==> config.mk <==
export PLATFORM = asap7
export DESIGN_NAME = uart_rx_fifo
export DESIGN_NICKNAME = d
export VERILOG_FILES = /design/src/rtl/uart_pkg.sv /design/src/rtl/uart_fifo_mem.sv /design/src/rtl/uart_rx_fifo.sv
export SDC_FILE = /design/constraint.sdc
export NUM_CORES = 1
export LEC_CHECK = 0
export BUFFER_PORTS_ARGS = -buffer_cell BUFx2_ASAP7_75t_R
export CORE_MARGIN = 1
export CORE_UTILIZATION = 40
export CORNER = WC
export CTS_BUF_LIST = BUFx8_ASAP7_75t_R
export CTS_CLUSTER_DIAMETER = 8
export CTS_CLUSTER_SIZE = 40
export DETAILED_ROUTE_END_ITERATION = 10
export PLACE_DENSITY = 0.66
export SLEW_MARGIN = 30
export SYNTH_ARGS = -nofsm -noshare
export SYNTH_HDL_FRONTEND = slang
export SYNTH_HIERARCHICAL = 1
export SYNTH_MINIMUM_KEEP_SIZE = 0
export SYNTH_SLANG_ARGS = --single-unit
==> constraint.sdc <==
# times in ps, capacitances in fF
create_clock -name clk -period 910 [get_ports clk]
set_input_delay 136.5 -clock clk [delete_from_list [all_inputs] [get_ports clk]]
set_output_delay 136.5 -clock clk [all_outputs]
set_load 1 [all_outputs]
==> src/rtl/uart_pkg.sv <==
// rtl/uart_pkg.sv - shared UART receive-path types and widths
package uart_pkg;

   localparam int UART_DATA_W  = 8;
   localparam int UART_ENTRY_W = 10;

   typedef struct packed {
      logic                   parity_error;
      logic                   frame_error;
      logic [UART_DATA_W-1:0] data;
   } uart_rx_entry_t;

endpackage

==> src/rtl/uart_fifo_mem.sv <==
// rtl/uart_fifo_mem.sv - FIFO storage array, sync write / async read, contents not reset
module uart_fifo_mem
   import uart_pkg::*;
#(
   parameter  int DEPTH = 16,
   localparam int AW    = $clog2(DEPTH)
) (
   input  logic           clk,
   input  logic           wr_en,
   input  logic [AW-1:0]  wr_addr,
   input  uart_rx_entry_t wr_data,
   input  logic [AW-1:0]  rd_addr,
   output uart_rx_entry_t rd_data
);

   uart_rx_entry_t mem_q [DEPTH];

   always_ff @(posedge clk) begin
      if (wr_en) begin
         mem_q[wr_addr] <= wr_data;
      end
   end

   assign rd_data = mem_q[rd_addr];

endmodule

==> src/rtl/uart_rx_fifo.sv <==
// rtl/uart_rx_fifo.sv - receive elastic buffer with overflow flag, errored-byte discard and drop counter
module uart_rx_fifo
   import uart_pkg::*;
#(
   parameter  int DEPTH        = 16,
   parameter  bit DROP_ERRORED = 1'b0,
   parameter  int CNT_WIDTH    = 8,
   localparam int AW           = $clog2(DEPTH),
   localparam int PW           = AW + 1
) (
   input  logic                   clk,
   input  logic                   rst,
   input  logic [UART_DATA_W-1:0] in_data,
   input  logic                   in_valid,
   input  logic                   in_frame_error,
   input  logic                   in_parity_error,
   output logic [UART_DATA_W-1:0] out_data,
   output logic                   out_frame_error,
   output logic                   out_parity_error,
   output logic                   out_valid,
   input  logic                   out_ready,
   output logic [PW-1:0]          level,
   output logic                   full,
   output logic                   empty,
   output logic                   overflow,
   input  logic                   clear_overflow,
   output logic [CNT_WIDTH-1:0]   drop_count
);

   logic [PW-1:0]        wr_ptr_q, wr_ptr_d;
   logic [PW-1:0]        rd_ptr_q, rd_ptr_d;
   logic [PW-1:0]        level_q, level_d;
   logic                 full_q, full_d;
   logic                 empty_q, empty_d;
   logic                 overflow_q, overflow_d;
   logic [CNT_WIDTH-1:0] drop_cnt_q, drop_cnt_d;

   logic           has_error;
   logic           push_req;
   logic           pop;
   logic           push;
   logic           drop_full;
   logic           drop_err;
   uart_rx_entry_t wr_entry;
   uart_rx_entry_t rd_entry;

   assign has_error = in_frame_error | in_parity_error;
   assign push_req  = in_valid & ~(DROP_ERRORED & has_error);
   assign pop       = ~empty_q & out_ready;
   // A pop in the same cycle frees the slot, so a full FIFO still accepts.
   assign push      = push_req & (~full_q | pop);
   assign drop_full = push_req & full_q & ~pop;
   assign drop_err  = in_valid & DROP_ERRORED & has_error;

   assign wr_entry.parity_error = in_parity_error;
   assign wr_entry.frame_error  = in_frame_error;
   assign wr_entry.data         = in_data;

   uart_fifo_mem #(
      .DEPTH (DEPTH)
   ) u_mem (
      .clk     (clk),
      .wr_en   (push & ~rst),
      .wr_addr (wr_ptr_q[AW-1:0]),
      .wr_data (wr_entry),
      .rd_addr (rd_ptr_q[AW-1:0]),
      .rd_data (rd_entry)
   );

   always_comb begin
      wr_ptr_d   = wr_ptr_q;
      rd_ptr_d   = rd_ptr_q;
      overflow_d = overflow_q;
      drop_cnt_d = drop_cnt_q;

      if (push) begin
         wr_ptr_d = wr_ptr_q + 1'b1;
      end
      if (pop) begin
         rd_ptr_d = rd_ptr_q + 1'b1;
      end

      if (clear_overflow) begin
         overflow_d = 1'b0;
      end
      if (drop_full) begin
         overflow_d = 1'b1;
      end

      if ((drop_full | drop_err) && (drop_cnt_q != {CNT_WIDTH{1'b1}})) begin
         drop_cnt_d = drop_cnt_q + 1'b1;
      end

      // Flags follow the post-edge pointers; the wrap bit separates full from empty.
      level_d = wr_ptr_d - rd_ptr_d;
      empty_d = (wr_ptr_d == rd_ptr_d);
      full_d  = (wr_ptr_d[AW-1:0] == rd_ptr_d[AW-1:0]) &&
                (wr_ptr_d[AW] != rd_ptr_d[AW]);
   end

   always_ff @(posedge clk) begin
      if (rst) begin
         wr_ptr_q   <= '0;
         rd_ptr_q   <= '0;
         level_q    <= '0;
         full_q     <= 1'b0;
         empty_q    <= 1'b1;
         overflow_q <= 1'b0;
         drop_cnt_q <= '0;
      end else begin
         wr_ptr_q   <= wr_ptr_d;
         rd_ptr_q   <= rd_ptr_d;
         level_q    <= level_d;
         full_q     <= full_d;
         empty_q    <= empty_d;
         overflow_q <= overflow_d;
         drop_cnt_q <= drop_cnt_d;
      end
   end

   // Storage is never reset, so mask the head while nothing valid is held.
   assign out_data         = empty_q ? '0   : rd_entry.data;
   assign out_frame_error  = empty_q ? 1'b0 : rd_entry.frame_error;
   assign out_parity_error = empty_q ? 1'b0 : rd_entry.parity_error;
   assign out_valid        = ~empty_q;

   assign level      = level_q;
   assign full       = full_q;
   assign empty      = empty_q;
   assign overflow   = overflow_q;
   assign drop_count = drop_cnt_q;

endmodule

==> results of run 1 <==
registers in the layout (all words and copies together), names as in the netlist:
signal,cells
drop_count,8
empty,1
full,1
level,5
overflow,1
rd_ptr_q,5
u_mem/mem_q,160
wr_ptr_q,5
kinds of logic (layout without fill, tap and decap cells):
logic type                 after synthesis  count (layout)  share of synthesized area (%)
and+or+nand+nor                        340             340                           23.6
AOI/OAI and AO/OA                      276             276                           22.9
buffers and inverters                  194             211                           9.48
xor gates and xnor gates                17              17                           2.10
adders and majority gates                3               3                          0.413
DFF                                    186             186                           41.5
through the flow:
stage          power, mW  setup slack [ps]  hold WS, ps  instances  utilization, %
5_1_grt            0.497              91.6         72.8       1165            43.0
3_3_place_gp       0.351               231         86.5       1130            41.0
4_1_cts            0.485               122         76.6       1165            43.0
6_report           0.483               117         79.0       1165            43.0
2_1_floorplan      0.337               384         80.8       1016               -
3_5_place_dp       0.351               227         85.8       1133            41.1
worst max-delay path, cell delays in order (launching register included):
cell      delay [ps]
DFFHQNx1         105
INVx4             88
BUFx5            111
NAND2x1           22
OA211x2           57
OA33x2            66
AND2x4            31
AND2x2            27
BUFx2             31
layer usage:
metal	vias up	wire length, µm	GRT usage [%]
M7	-	0	0
M6	0	0	0
M5	0	40	1.49
M4	43	136	1.88
M3	305	1100	13.7
M2	4499	1060	17.3
M1	3357	-	-
worst paths after layout:
| check | start | end |
|---|---|---|
| setup / recovery | rd_ptr_q[1] | out_parity_error |
| hold / removal | clear_overflow | overflow |
| setup reg to reg | empty | u_mem/mem_q[4][4] |
| hold reg to reg | drop_count[7] | drop_count[7] |
synth_stat cells:
library cell	count
OR3x1	8
NAND2x1	212
OR5x1	8
AO21x2	1
BUFx4f	5
AND3x2	1
AOI211x1	2
AND2x2	23
DFFHQNx1	186
XOR2x2	3
AO21x1	43
BUFx2	41
OR4x1	9
MAJx2	1
AND4x1	1
OAI21x1	3
OA211x2	81
FAx1	2
OA21x2	121
BUFx3	24
INVx1	113
OA33x2	20
XNOR2x1	1
AND3x1	14
INVx2	2
NOR3x1	1
AO31x2	1
AOI21x1	4
AND2x4	10
BUFx12f	3
OR2x2	4
NOR2x1	49
XNOR2x2	13
BUFx6f	6
final cells by class:
class                   instances  area, µm²
clock inverters                14       2.96
inverters                     115       5.13
clock buffers                  18       3.15
fillers                      1566        183
repair buffers                 64       4.90
flip-flops and latches        186       54.2
well taps                     132       3.85
multi-input cells             636       64.0
power by group through the flow:
stage	sequential, mW	clock [mW]	combinational (mW)
after detailed placement	0.246	0	0.106
after global routing	0.240	0.146	0.111
after global placement	0.246	0	0.105
after CTS	0.239	0.140	0.106
after floorplan	0.243	0	0.0935
final	0.238	0.138	0.106
==> results.md, run 1 <==
* CTS Buf Count at 17
* Power per cell area at 3490 nW/µm²
* Port buffer count at 41
* Final Hold Fails at 0
* Sw Share at between 20% and 30%
* Clock Sinks at 186
* Via count at ~8000
* Clock root buffer: BUFx8
* Via density at 7.04
* Slew headroom at 37.5%
* Final Net Count at 1037
* Setup TNS at 0 ps
* IR drop worst, VDD at 1.42 mV
* DRT antenna net count at 0
* Synth Cell Area at 131 µm²
* RSZ-0062 raised after global routing: false
* Post-Synthesis Cells at approximately 1000
* Share of cells above drive strength 1 at roughly 37%
* Post-cts resize count at 0
* Net Count, Synth at 1033
* Max Clock Freq at 1260 MHz
* DIE WIDTH at 20.1 µm
* I/O pin cnt at 42
* Synth Warn # at 33
* Vias in the first global route at 7464
* Gate power share at between 20% and 30%
* Worst slew pin tran at approximately 200 ps
* Pin count of the biggest net entering global routing at 52
* Drt first pass iters at 4
* Setup Viol. Count Final at 0
* CP max FO at 51
* Seq/Total Area, Yosys at 41.5%
* Commonest non-fill, non-tap cell in the layout: NAND2x1
* Worst-Skew Late Latency at 93 ps
* DP HPWL at 1510 µm
* Distinct cells, synth at 34
* Die H at between 20 and 25 µm
* Clock group share of total power at between 20 and 30%
* Worst hold path depth at 3
* P_sw at between 0.1 and 0.15 mW
* Number of synthesized register bits at between 150 and 200
* Worst Path Required at 774 ps
* Most frequent cells in the layout: NAND2x1 (212), DFFHQNx1 (186), OA21x2 (121)
* ANT cells at 0
* Initial Utilization at 40.7%
* WS Path Type: reg -> out
* Min-Delay Path Class: in -> reg
* R2R depth at 9
* Fin crit period at 793 ps
* Finished layout cell area at about 140 µm²
* Mapped Avg Cell Area at 0.129 µm²
* CTS Hold Bufs at 0
* Clock transition at path regs at roughly 30 ps
* First-pass GRT wire length at 3710 µm
* Area growth from synthesis to layout at 5.81%
* Total gr overflow at 0
* Top cell type's share of synthesized area at 41.5%
* Postcts setup bufs at 0
* Final Cycle Share at 87.1%
* DRC viols at 0
* Die ar. at 403 µm²
* CTS tree: built
* CORE AREA at ~320 µm²
* Placed inst area at 132 µm²
* H-Tree Depth at 4
* Slew Viols, Final at 0
* CP arrival at 656 ps
* Row count at between 60 and 70
* GRT Util Overall at 7.05%
* Worst R2R Setup Slack at 284 ps
* Worst Skew at 6.34 ps
* Int Pwr at ~0.35 mW
* Static Leak at 1720 nW
* Post-Route WL at 2330 µm
* CTS max path bufs at 2
* Initial drt markers at 204
* Synth area leaders: DFFHQNx1 (42%), NAND2x1 (14%), OA21x2 (9.4%)
* Reg power frac at 49.4%
* Max Cap Viol at 0
* Type of element capturing the critical path: output port
* Dominant cell type by area after synthesis: DFFHQNx1
* Critical Path Start Type: flip-flop
* GPL Wtd Cong at 0.542
* Drt wl/cell at 2.00 µm
* Status: finished clean
Power figures use the tool's default switching activity.
==> run 2: changes to the inputs <==
Settings changed: BUFFER_PORTS_ARGS -buffer_cell BUFx2_ASAP7_75t_R to -buffer_cell BUFx4_ASAP7_75t_R.
==> results.md, run 2 (synthesis results as in run 1) <==
* Commonest non-fill, non-tap cell in the layout: NAND2x1
* Share of cells above drive strength 1 at 36.8% (+0.061 points)
* Layout fillers at 1568 (+0.13%)
* CTS Hold Bufs at 0 (unchanged)
* Sw Share at 27.2% (-0.32 points)
* Clock group share of total power at 28.9% (+0.2 points)
* Worst Path Required at 774 ps (about the same)
* Worst-Skew Late Latency at 94 ps (about the same)
* Max FFs per register at 160 (unchanged)
* Reg with most FFs: u_mem/mem_q
* H-Tree Depth at 4 (unchanged)
* Total gr overflow at 0 (unchanged)
* RSZ-0062 raised after global routing: false
* WL M3 at 1100 µm (-0.27%)
* Final Cycle Share at 88.4% (+1.3 points)
* Critical Path Start Type: flip-flop
* Initial Utilization at 40.7% (unchanged)
* Area growth from synthesis to layout at 7.01%
* Worst Skew at 6.29 ps (-0.0482 ps)
* Post-cts resize count at 0 (unchanged)
* Drt wl/cell at 2.04 µm (+1.8%)
* Setup Viol. Count Final at 0 (unchanged)
* CP arrival at 668 ps (+12 ps)
* Max Cap Viol at 0 (unchanged)
* CTS max path bufs at 2 (unchanged)
* Post-Route WL at 2380 µm (+1.9%)
* WL M2 at 1090 µm (+3.0%)
* Final Hold Fails at 0 (unchanged)
* Clock Sinks at 186 (unchanged)
* IR drop worst, VDD at 1.21 mV (-15%)
* Vias in the first global route at 7453 (-0.15%)
* DRC viols at 0 (unchanged)
* Final Net Count at 1038 (+0.096%)
* Min-Delay Path Class: in -> reg
* Clock transition at path regs at 30 ps (about the same)
* WS Path Type: reg -> out
* GPL Wtd Cong at 0.535 (-1.3%)
* GRT Util Overall at 7.23% (+0.17 points)
* Row count at 66 (unchanged)
* ANT cells at 0 (unchanged)
* DP HPWL at 1540 µm (+1.9%)
* Non-Filler Instances at 1166 (+0.086%)
* CP max FO at 40 (-22%)
* Gate power share at 22.4% (+0.5 points)
* Via count at 8300 (+1.2%)
* Slew headroom at 34.1% (-3.4 points)
* Type of element capturing the critical path: output port
* CTS Buf Count at 17 (unchanged)
* Worst slew pin tran at 211 ps (+10.8 ps)
* Power per cell area at 3500 nW/µm² (+0.32%)
* Port buffer count at 41 (unchanged)
* CORE AREA at 321 µm² (unchanged)
* DRT antenna net count at 0 (unchanged)
* Clock root buffer: BUFx8
* M4 wire length at 163 µm (+20%)
* P_sw at 0.133 mW (+0.27%)
* DIE WIDTH at 20.1 µm (unchanged)
* First-pass GRT wire length at 3750 µm (+1.0%)
* Die ar. at 403 µm² (unchanged)
* Placed Instances at 1132 (-0.088%)
* Static Leak at 1800 nW (+4.6%)
* Initial drt markers at 255 (+25%)
* Fin crit period at 804 ps (+11.7 ps)
* Most frequent cells in the layout: NAND2x1 (212), DFFHQNx1 (186), OA21x2 (121)
* Drt first pass iters at 4 (unchanged)
* Max Clock Freq at 1240 MHz (-1.5%)
* Footprint of the multi-input gates at 64.0 µm² (unchanged)
* Hold_ws at 75.4 ps (-3.69 ps)
* Slew Viols, Final at 0 (unchanged)
* Die H at 20.1 µm (unchanged)
* Via density at 7.12 (+1.1%)
* I/O pin cnt at 42 (unchanged)
* CTS tree: built
* Pin count of the biggest net entering global routing at 62 (+19%)
* Reg area at 54.2 µm² (unchanged)
* Int Pwr at 0.355 mW (+1.9%)
* Setup TNS at 0 ps (unchanged)
* Postcts setup bufs at 0 (unchanged)
* Reg power frac at 48.6% (-0.8 points)
* Status: finished clean
[run 2: cell count changes in the layout (fill, tap and decap cells not counted), moves of 2 or more]
cell,previous run,this run
INVx5,1,3
BUFx4,0,41
INVx4,1,4
INVx3,4,0
CKINVDCx5p33,2,0
BUFx2,58,18
[run 2: path summary, 6_finish.rpt]
| kind | from | end | slack [ps] | cells past startpoint |
|---|---|---|---|---|
| setup reg to reg | empty | u_mem/mem_q[10][4] | 330 | 7 |
| hold reg to reg | drop_count[7] | drop_count[7] | 91 | 1 |
| setup / recovery | rd_ptr_q[0] | out_data[1] | 106 | 7 |
| hold / removal | rst | drop_count[7] | 75 | 2 |
[run 2: layout make-up]
cell class | instances | share of cell area, %
clock buffers | 19 | 2.38
multi-input cells | 636 | 45.8
flip-flops and latches | 186 | 38.8
clock inverters | 13 | 1.93
well taps | 132 | 2.75
repair buffers | 65 | 4.68
inverters | 115 | 3.67
[run 2: per-layer routing]
metal / vias up / part of all wire [%] / track usage [%]
M7: - / 0 / 0
M6: 0 / 0 / 0
M5: 0 / 1.3 / 1.33
M4: 31 / 6.9 / 2.06
M3: 348 / 46 / 13.7
M2: 4562 / 46 / 18.2
M1: 3359 / - / -
[run 2: power by group through the flow]
stage          clock network [mW]  registers, mW  logic [mW]
6_report                    0.142          0.238       0.110
5_1_grt                     0.149          0.239       0.115
4_1_cts                     0.143          0.238       0.110
3_5_place_dp                    0          0.245       0.109
3_3_place_gp                    0          0.246       0.109
2_1_floorplan                   0          0.243      0.0935
[run 2: critical path: stages (launching register included)]
cell	delay [ps]
DFFHQNx1	105
INVx2	77
INVx2	106
OA211x2	101
OA33x2	68
AND2x4	32
AND2x2	32
BUFx4	44
[run 2: through the flow]
step | power [mW] | cell area, µm² | util [%] | setup slack (ps)
final | 0.490 | 140 | 43.5 | 106
after floorplan | 0.337 | 131 | - | 384
after global placement | 0.354 | 133 | 41.5 | 211
after CTS | 0.491 | 139 | 43.3 | 105
after global routing | 0.504 | 140 | 43.5 | 74.6
after detailed placement | 0.354 | 133 | 41.5 | 211
==> run 3: changes to the inputs <==
==> constraint.sdc (replaced) <==
# times in ps, capacitances in fF
create_clock -name clk -period 910 [get_ports clk]
set_input_delay 45.5 -clock clk [delete_from_list [all_inputs] [get_ports clk]]
set_output_delay 45.5 -clock clk [all_outputs]
set_load 1 [all_outputs]
==> results.md, run 3 (synthesis results as in run 1) <==
* Status: finished clean
* Final WS setup at 174 ps (+68.0 ps)
* Reg power frac at 49.4% (+0.8 points)
* Worst Skew at 6.47 ps (+0.175 ps)
* Final Hold Fails at 0 (unchanged)
* Type of element capturing the critical path: output port
* Sw Share at 26.3% (-0.90 points)
* Die ar. at 403 µm² (unchanged)
* Critical Path Start Type: flip-flop
* Hold_ws at 8.97 ps (-66.4 ps)
* Clock transition at path regs at 27 ps (-2 ps)
* CTS max path bufs at 2 (unchanged)
* Row count at 66 (unchanged)
* Pin count of the biggest net entering global routing at 45 (-27%)
* First-pass GRT wire length at 3740 µm (-0.24%)
* Commonest non-fill, non-tap cell in the layout: NAND2x1
* P_sw at 0.127 mW (-4.5%)
* Final Net Count at 1040 (+0.19%)
* WS Path Type: reg -> out
* Setup TNS at 0 ps (unchanged)
* Area growth from synthesis to layout at 6.47%
* Max FFs per register at 160 (unchanged)
* CP Cell Sequence: INVx4 -> BUFx12f -> BUFx12f -> BUFx6f -> NAND2x1 -> OA211x2 -> OA33x2 -> AND2x4 -> AND2x2 -> BUFx4
* Setup Viol. Count Final at 0 (unchanged)
* Drt wl/cell at 2.01 µm (-1.2%)
* GRT Util Overall at 7.15% (-0.079 points)
* DRT antenna net count at 0 (unchanged)
* Worst Path Required at 865 ps (+91 ps)
* CTS tree: built
* Final Core Density at 43.3% (-0.22 points)
* Clock Sinks at 186 (unchanged)
* Via count at 8208 (-1.1%)
* RSZ-0062 raised after global routing: false
* Post-Route WL at 2350 µm (-1.1%)
* Crit path max-delay cell type: DFFHQNx1
* Worst slew pin tran at 199 ps (-11.8 ps)
* Min-Delay Path Class: in -> reg
* Gate power share at 22.7% (+0.3 points)
* DIE WIDTH at 20.1 µm (unchanged)
* CORE AREA at 321 µm² (unchanged)
* Clock root buffer: BUFx8
* DRC viols at 0 (unchanged)
* Max Cap Viol at 0 (unchanged)
* Placed Instances at 1134 (+0.18%)
* Post-cts resize count at 0 (unchanged)
* Most frequent cells in the layout: NAND2x1 (212), DFFHQNx1 (186), OA21x2 (121)
* Clock group share of total power at 27.9% (-1.0 points)
* Setup WS pre-CTS at 280 ps (+68.2 ps)
* Via density at 7.03 (-1.3%)
* Fin crit period at 736 ps (-68.0 ps)
* Worst-Skew Late Latency at 93 ps (about the same)
* I/O pin cnt at 42 (unchanged)
* Static Leak at 1790 nW (-0.48%)
* Max Clock Freq at 1360 MHz (+9.2%)
* Power per cell area at 3480 nW/µm² (-0.71%)
* DP HPWL at 1570 µm (+1.7%)
* IR drop worst, VDD at 1.23 mV (+1.6%)
* Slew Viols, Final at 0 (unchanged)
* Max incr delay on CP at 105 ps (about the same)
* Drt first pass iters at 4 (unchanged)
* GPL Wtd Cong at 0.550 (+2.6%)
* Reg with most FFs: u_mem/mem_q
* Int Pwr at 0.355 mW (about the same)
* Non-Filler Instances at 1168 (+0.17%)
* CTS Buf Count at 17 (unchanged)
* Final Cycle Share at 80.9% (-7.5 points)
* Slew headroom at 37.8% (+3.7 points)
* Die H at 20.1 µm (unchanged)
* CP max FO at 44 (+10%)
* Cell mode on critical path: BUFx12f
* ANT cells at 0 (unchanged)
* Initial drt markers at 237 (-7.1%)
* Total gr overflow at 0 (unchanged)
* H-Tree Depth at 4 (unchanged)
* Initial Utilization at 40.7% (unchanged)
* CP arrival at 691 ps (+23 ps)
* Share of cells above drive strength 1 at 36.9% (about the same)
* Vias in the first global route at 7470 (+0.23%)
* Port buffer count at 41 (unchanged)
[run 3: changes by cell type in the layout (fill, tap and decap cells not counted), sizes merged]
cell / delta
INV: +2
BUF: +3
CKINVDC: -3
[run 3: cell type report]
type                            instances  area [µm²]
Tap cell                              132        3.85
Sequential cell                       186        54.2
Inverter                              115        5.15
Clock buffer                           20        3.50
Timing Repair Buffer                   67        6.65
Clock inverter                         12        1.71
Multi-Input combinational cell        636        64.0
Fill cell                            1531         182
[run 3: worst paths after layout]
path / start / end / slack (ps) / depth (start not counted)
worst max register to register: empty / u_mem/mem_q[4][9] / 289 / 9
worst max-delay path: rd_ptr_q[1] / out_data[5] / 174 / 10
worst min-delay path: rst / drop_count[7] / 9 / 3
worst min register to register: drop_count[7] / drop_count[7] / 87 / 1
[run 3: what timing repair did]
action / CTS / global route
setup buffers: 0 / 0
hold buffers: 2 / 0
hold endpoints to repair: 6 / 0
[run 3: metrics by stage]
step	area, µm²	power, mW
floorplan	131	0.337
global placement	133	0.355
detailed placement	134	0.356
CTS	139	0.486
global route	139	0.497
finish	139	0.484
[run 3: routing by layer]
metal	global-route usage (%)	wire, µm	vias up
M7	0	0	-
M6	0	0	0
M5	1.31	31	0
M4	1.83	158	28
M3	13.7	1110	340
M2	17.9	1060	4478
M1	-	-	3362
[run 3: worst max-delay path, delay by kind of cell, from the launching register on]
kind	cells	cell delay, ps
and+or+nand+nor	3	82
buffers and inverters	5	251
AOI/OAI and AO/OA	2	126
DFF	1	105
[run 3: power groups by stage]
stage | registers (mW) | logic (mW) | clock network (mW)
3_3_place_gp | 0.246 | 0.109 | 0
5_1_grt | 0.240 | 0.115 | 0.142
2_1_floorplan | 0.243 | 0.0935 | 0
4_1_cts | 0.239 | 0.110 | 0.136
3_5_place_dp | 0.246 | 0.110 | 0
6_report | 0.239 | 0.110 | 0.135
